## src/rtl/mealy_pattern_matcher.sv

```systemverilog
// Serial bit-pattern detector: CHANNELS runtime-programmable WIDTH-bit patterns with
// don't-care masks, overlap/non-overlap modes, and saturating per-channel match counters.

module mealy_pm_channel #(
  parameter int WIDTH = 4,
  parameter int CNT_W = 8
) (
  input  logic             clock,
  input  logic             reset,
  input  logic             enable,
  input  logic             load,
  input  logic             clear_counts,
  input  logic             fill_ok,
  input  logic [WIDTH-1:0] window,
  input  logic [WIDTH-1:0] pattern_in,
  input  logic [WIDTH-1:0] mask_in,
  input  logic             overlap_in,
  output logic             o,
  output logic [CNT_W-1:0] count
);
  localparam int CW = $clog2(WIDTH);

  logic [WIDTH-1:0] pattern, mask;
  logic             overlap;
  logic [CW-1:0]    cooldown;
  logic             hit;

  // Masked-off bits compare as equal; reset forces o low even with a stale config.
  always_comb begin
    hit = &((window ~^ pattern) | ~mask);
    o   = ~reset & enable & fill_ok & (|mask) & hit & (overlap | (cooldown == '0));
  end

  always_ff @(posedge clock) begin
    if (reset) begin
      pattern <= '0;
      mask    <= '0;
      overlap <= 1'b0;
    end else if (load) begin
      pattern <= pattern_in;
      mask    <= mask_in;
      overlap <= overlap_in;
    end
  end

  // After a non-overlapping match, block the next WIDTH-1 accepted bits so
  // the following match is built only from fresh input.
  always_ff @(posedge clock) begin
    if (reset || load || overlap)
      cooldown <= '0;
    else if (o)
      cooldown <= CW'(WIDTH-1);
    else if (enable && cooldown != '0)
      cooldown <= cooldown - CW'(1);
  end

  always_ff @(posedge clock) begin
    if (reset || clear_counts)
      count <= '0;
    else if (o && count != '1)
      count <= count + CNT_W'(1);
  end
endmodule

module mealy_pattern_matcher #(
  parameter int WIDTH    = 4,
  parameter int CHANNELS = 2,
  parameter int CNT_W    = 8
) (
  input  logic                      clock,
  input  logic                      reset,
  input  logic                      enable,
  input  logic                      i,
  input  logic                      load,
  input  logic [CHANNELS*WIDTH-1:0] pattern_in,
  input  logic [CHANNELS*WIDTH-1:0] mask_in,
  input  logic [CHANNELS-1:0]       overlap_in,
  input  logic                      clear_counts,
  output logic [CHANNELS-1:0]       o,
  output logic [CHANNELS*CNT_W-1:0] match_count
);
  localparam int CW = $clog2(WIDTH);

  logic [WIDTH-2:0] hist;
  logic [CW-1:0]    fill;
  logic             fill_ok;
  logic [WIDTH-1:0] window;

  // window[0] is the live bit, window[j] the bit accepted j enables ago.
  assign window  = {hist, i};
  assign fill_ok = (fill == CW'(WIDTH-1));

  always_ff @(posedge clock) begin
    if (reset) begin
      hist <= '0;
      fill <= '0;
    end else if (enable) begin
      hist <= window[WIDTH-2:0];
      if (!fill_ok) fill <= fill + CW'(1);
    end
  end

  for (genvar c = 0; c < CHANNELS; c++) begin : g_ch
    mealy_pm_channel #(.WIDTH(WIDTH), .CNT_W(CNT_W)) u_ch (
      .clock        (clock),
      .reset        (reset),
      .enable       (enable),
      .load         (load),
      .clear_counts (clear_counts),
      .fill_ok      (fill_ok),
      .window       (window),
      .pattern_in   (pattern_in[c*WIDTH +: WIDTH]),
      .mask_in      (mask_in[c*WIDTH +: WIDTH]),
      .overlap_in   (overlap_in[c]),
      .o            (o[c]),
      .count        (match_count[c*CNT_W +: CNT_W])
    );
  end
endmodule
```

## config.mk

```make
export PLATFORM = ihp-sg13g2
export DESIGN_NAME = mealy_pattern_matcher
export DESIGN_NICKNAME = d
export VERILOG_FILES = /design/src/rtl/mealy_pattern_matcher.sv
export SDC_FILE = /design/constraint.sdc
export NUM_CORES = 1
export LEC_CHECK = 0
export ABC_AREA = 1
export BUFFER_PORTS_ARGS = -buffer_cell sg13g2_buf_2
export CAP_MARGIN = 25
export CORE_ASPECT_RATIO = 1.4
export CORE_MARGIN = 22
export CORE_UTILIZATION = 61
export DETAILED_ROUTE_END_ITERATION = 8
export HOLD_SLACK_MARGIN = 0.08
export PLACE_DENSITY = 0.85
export SKIP_CTS_REPAIR_TIMING = 1
export SYNTH_ARGS = -nofsm -noshare
export SYNTH_HDL_FRONTEND = slang
export SYNTH_HIERARCHICAL = 1
export SYNTH_SLANG_ARGS = --single-unit
export TNS_END_PERCENT = 100
```

## constraint.sdc

```tcl
create_clock -name clock -period 2.7 [get_ports clock]
set_input_delay 0.54 -clock clock [delete_from_list [all_inputs] [get_ports clock]]
set_output_delay 0.54 -clock clock [all_outputs]
set_load 0.02 [all_outputs]
```

==> results_dict.tcl, run 1 <==
set metrics [dict create \
    die_w_um 115.1 \
    worstHoldPathType "reg2reg" \
    clkSlewWorstSetupHoldPaths_ps 40 \
    rsz0062_at_grt "no" \
    synth.most_common_cell "dfrbpq_1" \
    yosysSeqAreaShare 0.4884 \
    gr-total-overflow 0 \
    viasPerCell 5.148 \
    cp.required_ps 2160 \
    finalHoldViolCount 0 \
    slew_violations 0 \
    clock_latency_ps 230 \
    gp_congestion 0.4932 \
    drive_above_1_share 0.1908 \
    drt-metal2-wl_um 4065 \
    worstSetupPathType "in2out" \
    synth.top_cell.area_share 0.4884 \
    tightestPinTransition_ps 438.5 \
    n_tap_cell 0 \
    wl_metal3_um 2899 \
    initial_core_util 0.6219 \
    endpoint_kind "output pin" \
    peakVddDrop_mv 6.924 \
    drv_fanout 0 \
    die_height_um 143.5 \
    synth.largest_area_cell "dfrbpq_1" \
    crit_fanout 7 \
    drv_cap 0 \
    clockRootBuffer "buf_4" \
    numCtsBuffers 9 \
    ys_seq_elements 43 \
    finalHoldWorstSlack_ps 330.4 \
    synthTopCellsByArea "dfrbpq_1, a21oi_1, nand2_1" \
    drc 0 \
    power_leakage_nw 132.5 \
    p_total_w 0.001244 \
    totalWireLength_um 7276 \
    setup_tns_ps 0 \
    grt_use_total 0.06530 \
    cts_tree "done" \
    syn_area_um2 4313 \
    netlist_instances 297 \
    fin_nets 414 \
    fmax_mhz 554.2 \
    ys_types 20 \
    cts_buffer_depth 2 \
    clock_skew_ps 5.396 \
    arrival_ps 1260 \
    die_area_um2 16510 \
    min_period_ps 1805 \
    grt_max_degree 9 \
    setup_viol 0 \
    fin_crit_sh 0.6684 \
    grt_first_pass_wirelength_um 11650 \
    netlist_top_cells_count "dfrbpq_1, inv_1, a21oi_1" \
    layout_setup_ws_ps 895.4 \
    drtIter0Drc 115 \
    p_per_area_nw_per_um2 243.4 \
    cts_sinks 43 \
    antenna_found_initial 0 \
    avgSynthCellArea_um2 14.52 \
    htree_num_levels 3 \
    crit_path_start_kind "primary input" \
    syn_to_final_growth_pct 18.51 \
    grt_pass1_vias 1994 \
    hpwl_um 5829 \
    relSlewSlack 0.8251 \
    first_pass_iters 4 \
    wl_metal4_um 290 \
    yosys_warnings 5 \
    detail-route-antenna-nets 0 \
    wire_per_inst_um 18.51 \
    core_area_um2 6935 \
    ios 42 \
    antenna_cells 0 \
    dr_total_vias 2023 \
    fillers 354 \
    synth_flop_cell "dfrbpq_1" \
    place_ws_ps 885.4 \
    outcome "completed" \
    port_buffers 41 \
    row_count 26 \
]
==> power by group <==
part | total (W) | switching (W) | internal (W)
logic | 0.0000749 | 0.0000462 | 0.0000286
clock network | 0.000274 | 0.000145 | 0.000128
registers | 0.000896 | 0.0000120 | 0.000884
total | 0.00124 | 0.000204 | 0.00104
==> final timing paths <==
check / startpoint / to / slack [ps] / cells past startpoint
setup reg to reg: g_ch[1].u_ch/count[0] / g_ch[1].u_ch/count[4] / 1330 / 6
hold / removal: fill[1] / fill[0] / 330 / 2
setup / recovery: enable / o[0] / 900 / 7
hold reg to reg: fill[1] / fill[0] / 330 / 2
==> worst max-delay path, cell delays in order <==
cell	delay [ps]
buf_2	130
inv_4	50
nor3_2	90
nand2_1	70
nor2b_2	60
nor2b_2	180
buf_2	140
==> state kept, by name (all words and copies together) (netlist names) <==
| name | count |
|---|---|
| g_ch.u_ch/overlap | 2 |
| g_ch.u_ch/mask | 8 |
| hist | 3 |
| g_ch.u_ch/cooldown | 4 |
| g_ch.u_ch/pattern | 8 |
| g_ch.u_ch/count | 16 |
| fill | 2 |
==> cells in the final DEF, fill, tap and decap left out <==
cell type,netlist,layout
nand2_2,5,5
buf_2,0,41
inv_1,42,47
nor2b_1,4,4
xnor2_1,8,8
nor3_1,6,6
dfrbpq_1,43,43
nor3_2,9,9
nor2b_2,4,4
nand3_1,22,22
nor2_1,32,32
buf_1,4,9
tiehi,3,43
buf_4,4,9
a21oi_1,39,39
xor2_1,4,4
nor2_2,4,4
nand4_1,2,2
o21ai_1,22,22
inv_4,3,3
nand2_1,37,37
==> stage by stage <==
| stage | utilization | cell area (um^2) | std cells |
|---|---|---|---|
| detailed placement | 0.7143 | 4953 | 379 |
| finish | 0.7370 | 5111 | 393 |
| floorplan | - | 4603 | 337 |
| global placement | 0.7143 | 4953 | 379 |
| CTS | 0.7370 | 5111 | 393 |
| global route | 0.7370 | 5111 | 393 |
==> per-layer routing <==
metal   part of all wire  up-vias  global-route usage
Metal1                 -     1133                   -
Metal4             0.040        3                   0
Metal3              0.40       40             0.09286
Metal2              0.56      847              0.1791
Metal5            0.0027        -                   0
==> kinds of logic (layout without fill, tap and decap cells) <==
group                     after synthesis  in the layout  share of synthesized area
and+or+nand+nor                       125            125                     0.2570
AOI/OAI and AO/OA                      61             61                     0.1283
buffers and inverters                  53            109                    0.08077
DFF                                    43             43                     0.4884
xor gates and xnor gates               12             12                    0.04039
other                                   3             43                   0.005048
==> area by class of cell <==
cell class                      count  area, um^2  area share
Multi-Input combinational cell    198        1836      0.3592
Timing Repair Buffer               50       437.3     0.08555
Inverter                           45       261.3     0.05112
Clock inverter                      5       27.22    0.005325
Sequential cell                    43        2107      0.4121
Clock buffer                        9       130.6     0.02556
Tie cell                           43       312.1     0.06106
Note: power is estimated with default switching activity, not from simulation.
==> run 2: changes to the inputs <==
- CORE_UTILIZATION: 61 -> 57
- PLACE_DENSITY: 0.85 -> 0.8
- clock period: 2.7 -> 1.8 ns (I/O delays scaled with it)
==> results_dict.tcl, run 2 (synthesis results as in run 1) <==
set metrics [dict create \
    relSlewSlack 0.8465 \
    totalWireLength_um 6921 \
    port_buffers 41 \
    critPathSlowestCell "dfrbpq_1" \
    fin_crit_sh 0.7958 \
    cts_sinks 43 \
    fin_nets 415 \
    n_tap_cell 0 \
    ios 42 \
    endpoint_kind "output pin" \
    clockRootBuffer "buf_4" \
    gp_congestion 0.5200 \
    drc 0 \
    die_area_um2 17270 \
    drv_fanout 0 \
    crit_fanout 4 \
    drive_above_1_share 0.1929 \
    crit_path_start_kind "register" \
    viasPerCell 4.990 \
    layout_commonest_cell "inv_1" \
    wire_per_inst_um 17.57 \
    worstSetupPathType "reg2out" \
    clkSlewWorstSetupHoldPaths_ps 40 \
    row_count 27 \
    die_height_um 146.9 \
    detail-route-antenna-nets 0 \
    finalHoldViolCount 0 \
    outcome "completed" \
    core_area_um2 7446 \
    initial_core_util 0.5792 \
    drtIter0Drc 115 \
    min_period_ps 1433 \
    fmax_mhz 698.1 \
    p_per_area_nw_per_um2 363.6 \
    syn_to_final_growth_pct 18.72 \
    grt_first_pass_wirelength_um 11610 \
    peakVddDrop_mv 3.248 \
    largest_reg_flops 16 \
    worstHoldPathType "in2reg" \
    cts_tree "done" \
    grt_max_degree 9 \
    htree_num_levels 3 \
    antenna_cells 0 \
    tightestPinTransition_ps 385.0 \
    setup_tns_ps 0 \
    dr_total_vias 1966 \
    top_register "g_ch.u_ch/count" \
    die_w_um 117.5 \
    grt_pass1_vias 1976 \
    hpwl_um 5576 \
    rsz0062_at_grt "no" \
    path_cells "nand2_1 > inv_1 > inv_1 > nor3_2 > nand2_1 > nor2b_2 > nor2b_2 > buf_2" \
    antenna_found_initial 0 \
    numCtsBuffers 9 \
    critical-path-max-stage-delay_ps 210 \
    power_leakage_nw 165.1 \
    grt_use_total 0.06030 \
    top_regs "g_ch.u_ch/count: 16 flops, g_ch.u_ch/mask: 8 flops, g_ch.u_ch/pattern: 8 flops" \
    drv_cap 0 \
    clock_latency_ps 230 \
    cp.required_ps 1440 \
    setup_viol 0 \
    slew_violations 0 \
    clock_skew_ps 2.877 \
    gr-total-overflow 0 \
    final_cell_mix "inv_1, dfrbpq_1, tiehi" \
    cts_buffer_depth 2 \
    arrival_ps 1070 \
    finalHoldWorstSlack_ps 291.5 \
    first_pass_iters 4 \
]
run 2: changes by cell type in the layout (fill, tap and decap cells not counted):
cell and change:
buf_2 +1
run 2: worst paths after layout:
path | from | end | slack, ps | cells after the start
max reg2reg | g_ch[0].u_ch/count[0] | g_ch[0].u_ch/count[3] | 480 | 6
max | fill[1] | o[1] | 370 | 8
min reg2reg | g_ch[1].u_ch/overlap | g_ch[1].u_ch/overlap | 320 | 2
min | mask_in[4] | g_ch[1].u_ch/mask[0] | 290 | 3
run 2: report_power, final:
group          internal (W)  switching [W]
logic             0.0000436      0.0000689
clock network      0.000192       0.000214
registers           0.00133      0.0000170
run 2: area by class of cell:
type	count	area (um^2)
sequential	43	2107
timing repair buffer	51	446.3
inverter	45	261.3
fill	382	2326
clock inverter	5	27.22
clock buffer	9	130.6
tie	43	312.1
multi-input combinational	198	1836
run 2: metal layers:
layer   global-route usage  part of all wire  up-vias  wire length, um
Metal2              0.1699              0.59      815             4104
Metal1                   -                 -     1137                -
Metal5                   0                 0        -                0
Metal4                   0             0.011        0               77
Metal3             0.08292              0.40       14             2739
run 2: worst max-delay path, delay by kind of cell, from the launching register on:
family                 cells  cell delay (ps)
buffers and inverters      3              230
DFF                        1              210
and+or+nand+nor            5              400
run 2: stage by stage:
| stage | instance area, um^2 | total power (W) | setup WS [ps] | utilization | std cells |
|---|---|---|---|---|---|
| after floorplan | 4603 | 0.001427 | 621.2 | - | 337 |
| after global placement | 4962 | 0.001466 | 410.4 | 0.6664 | 380 |
| after detailed placement | 4962 | 0.001470 | 346.2 | 0.6664 | 380 |
| after CTS | 5120 | 0.001878 | 354.2 | 0.6876 | 394 |
| after global routing | 5120 | 0.001938 | 228.9 | 0.6876 | 394 |
| final | 5120 | 0.001862 | 367.5 | 0.6876 | 394 |
==> run 3: changes to the inputs <==
- clock period: 1.8 -> 1.5 ns (I/O delays scaled with it)
==> results_dict.tcl, run 3 (synthesis results as in run 1) <==
set metrics [dict create \
    hold_start "mask_in[0]" \
    crit_fanout 5 \
    fin_nets 422 \
    die_w_um 117.5 \
    hpwl_um 5598 \
    worst-path-stages 8 \
    die_area_um2 17270 \
    p_per_area_nw_per_um2 432.8 \
    fin_crit_sh 0.9106 \
    peakVddDrop_mv 6.768 \
    worstSetupPathType "reg2out" \
    grt.metal3_usage 0.07692 \
    setup_viol 0 \
    rrSetupSlack_ps 250 \
    drc 0 \
    min_to "g_ch[0].u_ch/mask[0]" \
    syn_to_final_growth_pct 19.86 \
    final_cell_mix "inv_1, dfrbpq_1, tiehi" \
    drive_above_1_share 0.1870 \
    r2r_end "g_ch[1].u_ch/count[4]" \
    slew_violations 0 \
    ios 42 \
    antenna_found_initial 0 \
    viasPerCell 4.948 \
    min_period_ps 1366 \
    arrival_ps 1070 \
    endpoint_kind "output pin" \
    clockRootBuffer "buf_4" \
    rsz0062_at_grt "no" \
    grt_max_degree 9 \
    holdPathStages 3 \
    drv_cap 0 \
    power_leakage_nw 164.2 \
    cts_buffer_depth 2 \
    largest_reg_flops 16 \
    worstHoldPathType "in2reg" \
    use_metal2 0.1696 \
    grt_util_metal4 0 \
    drtIter0Drc 117 \
    setup_tns_ps 0 \
    grt_first_pass_wirelength_um 11340 \
    htree_num_levels 3 \
    antenna_cells 0 \
    grt.busiest_layer "Metal2" \
    first_pass_iters 4 \
    relSlewSlack 0.8705 \
    drv_fanout 0 \
    clkSlewWorstSetupHoldPaths_ps 40 \
    crit_path_start_kind "register" \
    layout_commonest_cell "inv_1" \
    cp.required_ps 1200 \
    detail-route-antenna-nets 0 \
    critPathSlowestCell "dfrbpq_1" \
    worstSetupStartpoint "fill[1]" \
    clock_skew_ps 3.249 \
    row_count 27 \
    gp_congestion 0.5203 \
    wire_per_inst_um 17.62 \
    critical-path-max-stage-delay_ps 210 \
    cts_sinks 43 \
    port_buffers 41 \
    grt_use_total 0.05851 \
    initial_core_util 0.5792 \
    r2r_start "g_ch[1].u_ch/count[0]" \
    outcome "completed" \
    top_regs "g_ch.u_ch/count: 16 flops, g_ch.u_ch/mask: 8 flops, g_ch.u_ch/pattern: 8 flops" \
    path_cells "nand2_1 > inv_1 > inv_1 > nor3_2 > nand2_1 > nor2b_2 > nor2b_2 > buf_2" \
    tightestPinTransition_ps 324.8 \
    gr-total-overflow 0 \
    finalHoldViolCount 0 \
    n_tap_cell 0 \
    r2r_cells 6 \
    cts_tree "done" \
    finalHoldWorstSlack_ps 230.9 \
    top_register "g_ch.u_ch/count" \
    numCtsBuffers 9 \
    clock_latency_ps 230 \
    grt_pass1_vias 1945 \
    die_height_um 146.9 \
    crit_buf_inv 3 \
    core_area_um2 7446 \
    crit_family "simple AND/OR/NAND/NOR gates" \
    fmax_mhz 732.1 \
    dr_total_vias 1984 \
    totalWireLength_um 7066 \
]
==> run 3: changes by cell type in the layout (fill, tap and decap cells not counted) <==
cell,previous run,this run
buf_1,9,17
buf_2,42,41
==> run 3: cell type report <==
class | count | area [um^2]
clock buffers | 9 | 130.6
multi-input cells | 198 | 1836
repair buffers | 58 | 495.3
inverters | 45 | 261.3
fillers | 375 | 2277
tie cells | 43 | 312.1
clock inverters | 5 | 27.22
flip-flops and latches | 43 | 2107
==> run 3: worst max-delay path by stage <==
| stage | to | slack [ps] |
|---|---|---|
| floorplan | o[0] | 440 |
| global placement | o[0] | 170 |
| detailed placement | g_ch[1].u_ch/count[2] | 140 |
| CTS | o[1] | 40 |
| global route | o[0] | 10 |
| finish | o[0] | 130 |
==> run 3: stage by stage <==
stage / cell area (um^2) / utilization / std cells / total power [W] / worst slack, ps
after floorplan: 4603 / - / 337 / 0.001713 / 441.2
after global placement: 4975 / 0.6681 / 382 / 0.001760 / 165.1
after detailed placement: 4975 / 0.6681 / 382 / 0.001764 / 138.8
after CTS: 5133 / 0.6893 / 396 / 0.002252 / 43.50
after global routing: 5169 / 0.6942 / 401 / 0.002320 / 14.61
final: 5169 / 0.6942 / 401 / 0.002237 / 134.1
==> run 3: worst reg2reg max path, stage delays in order, from the launching register on <==
cell,delay (ps)
dfrbpq_1,250
nand3_1,160
nor3_2,130
nand4_1,310
nand2_2,140
nand2_1,70
a21oi_1,70
==> run 3: power by group <==
group | total, W | internal, W | switching, W
logic | 0.000135 | 0.0000522 | 0.0000825
clock network | 0.000491 | 0.000230 | 0.000260
registers | 0.00161 | 0.00159 | 0.0000210
==> run 3: routing by layer <==
| layer | vias to the layer above | wire [um] |
|---|---|---|
| Metal1 | 1152 | - |
| Metal2 | 815 | 4164 |
| Metal3 | 17 | 2803 |
| Metal4 | 0 | 98 |
| Metal5 | - | 0 |
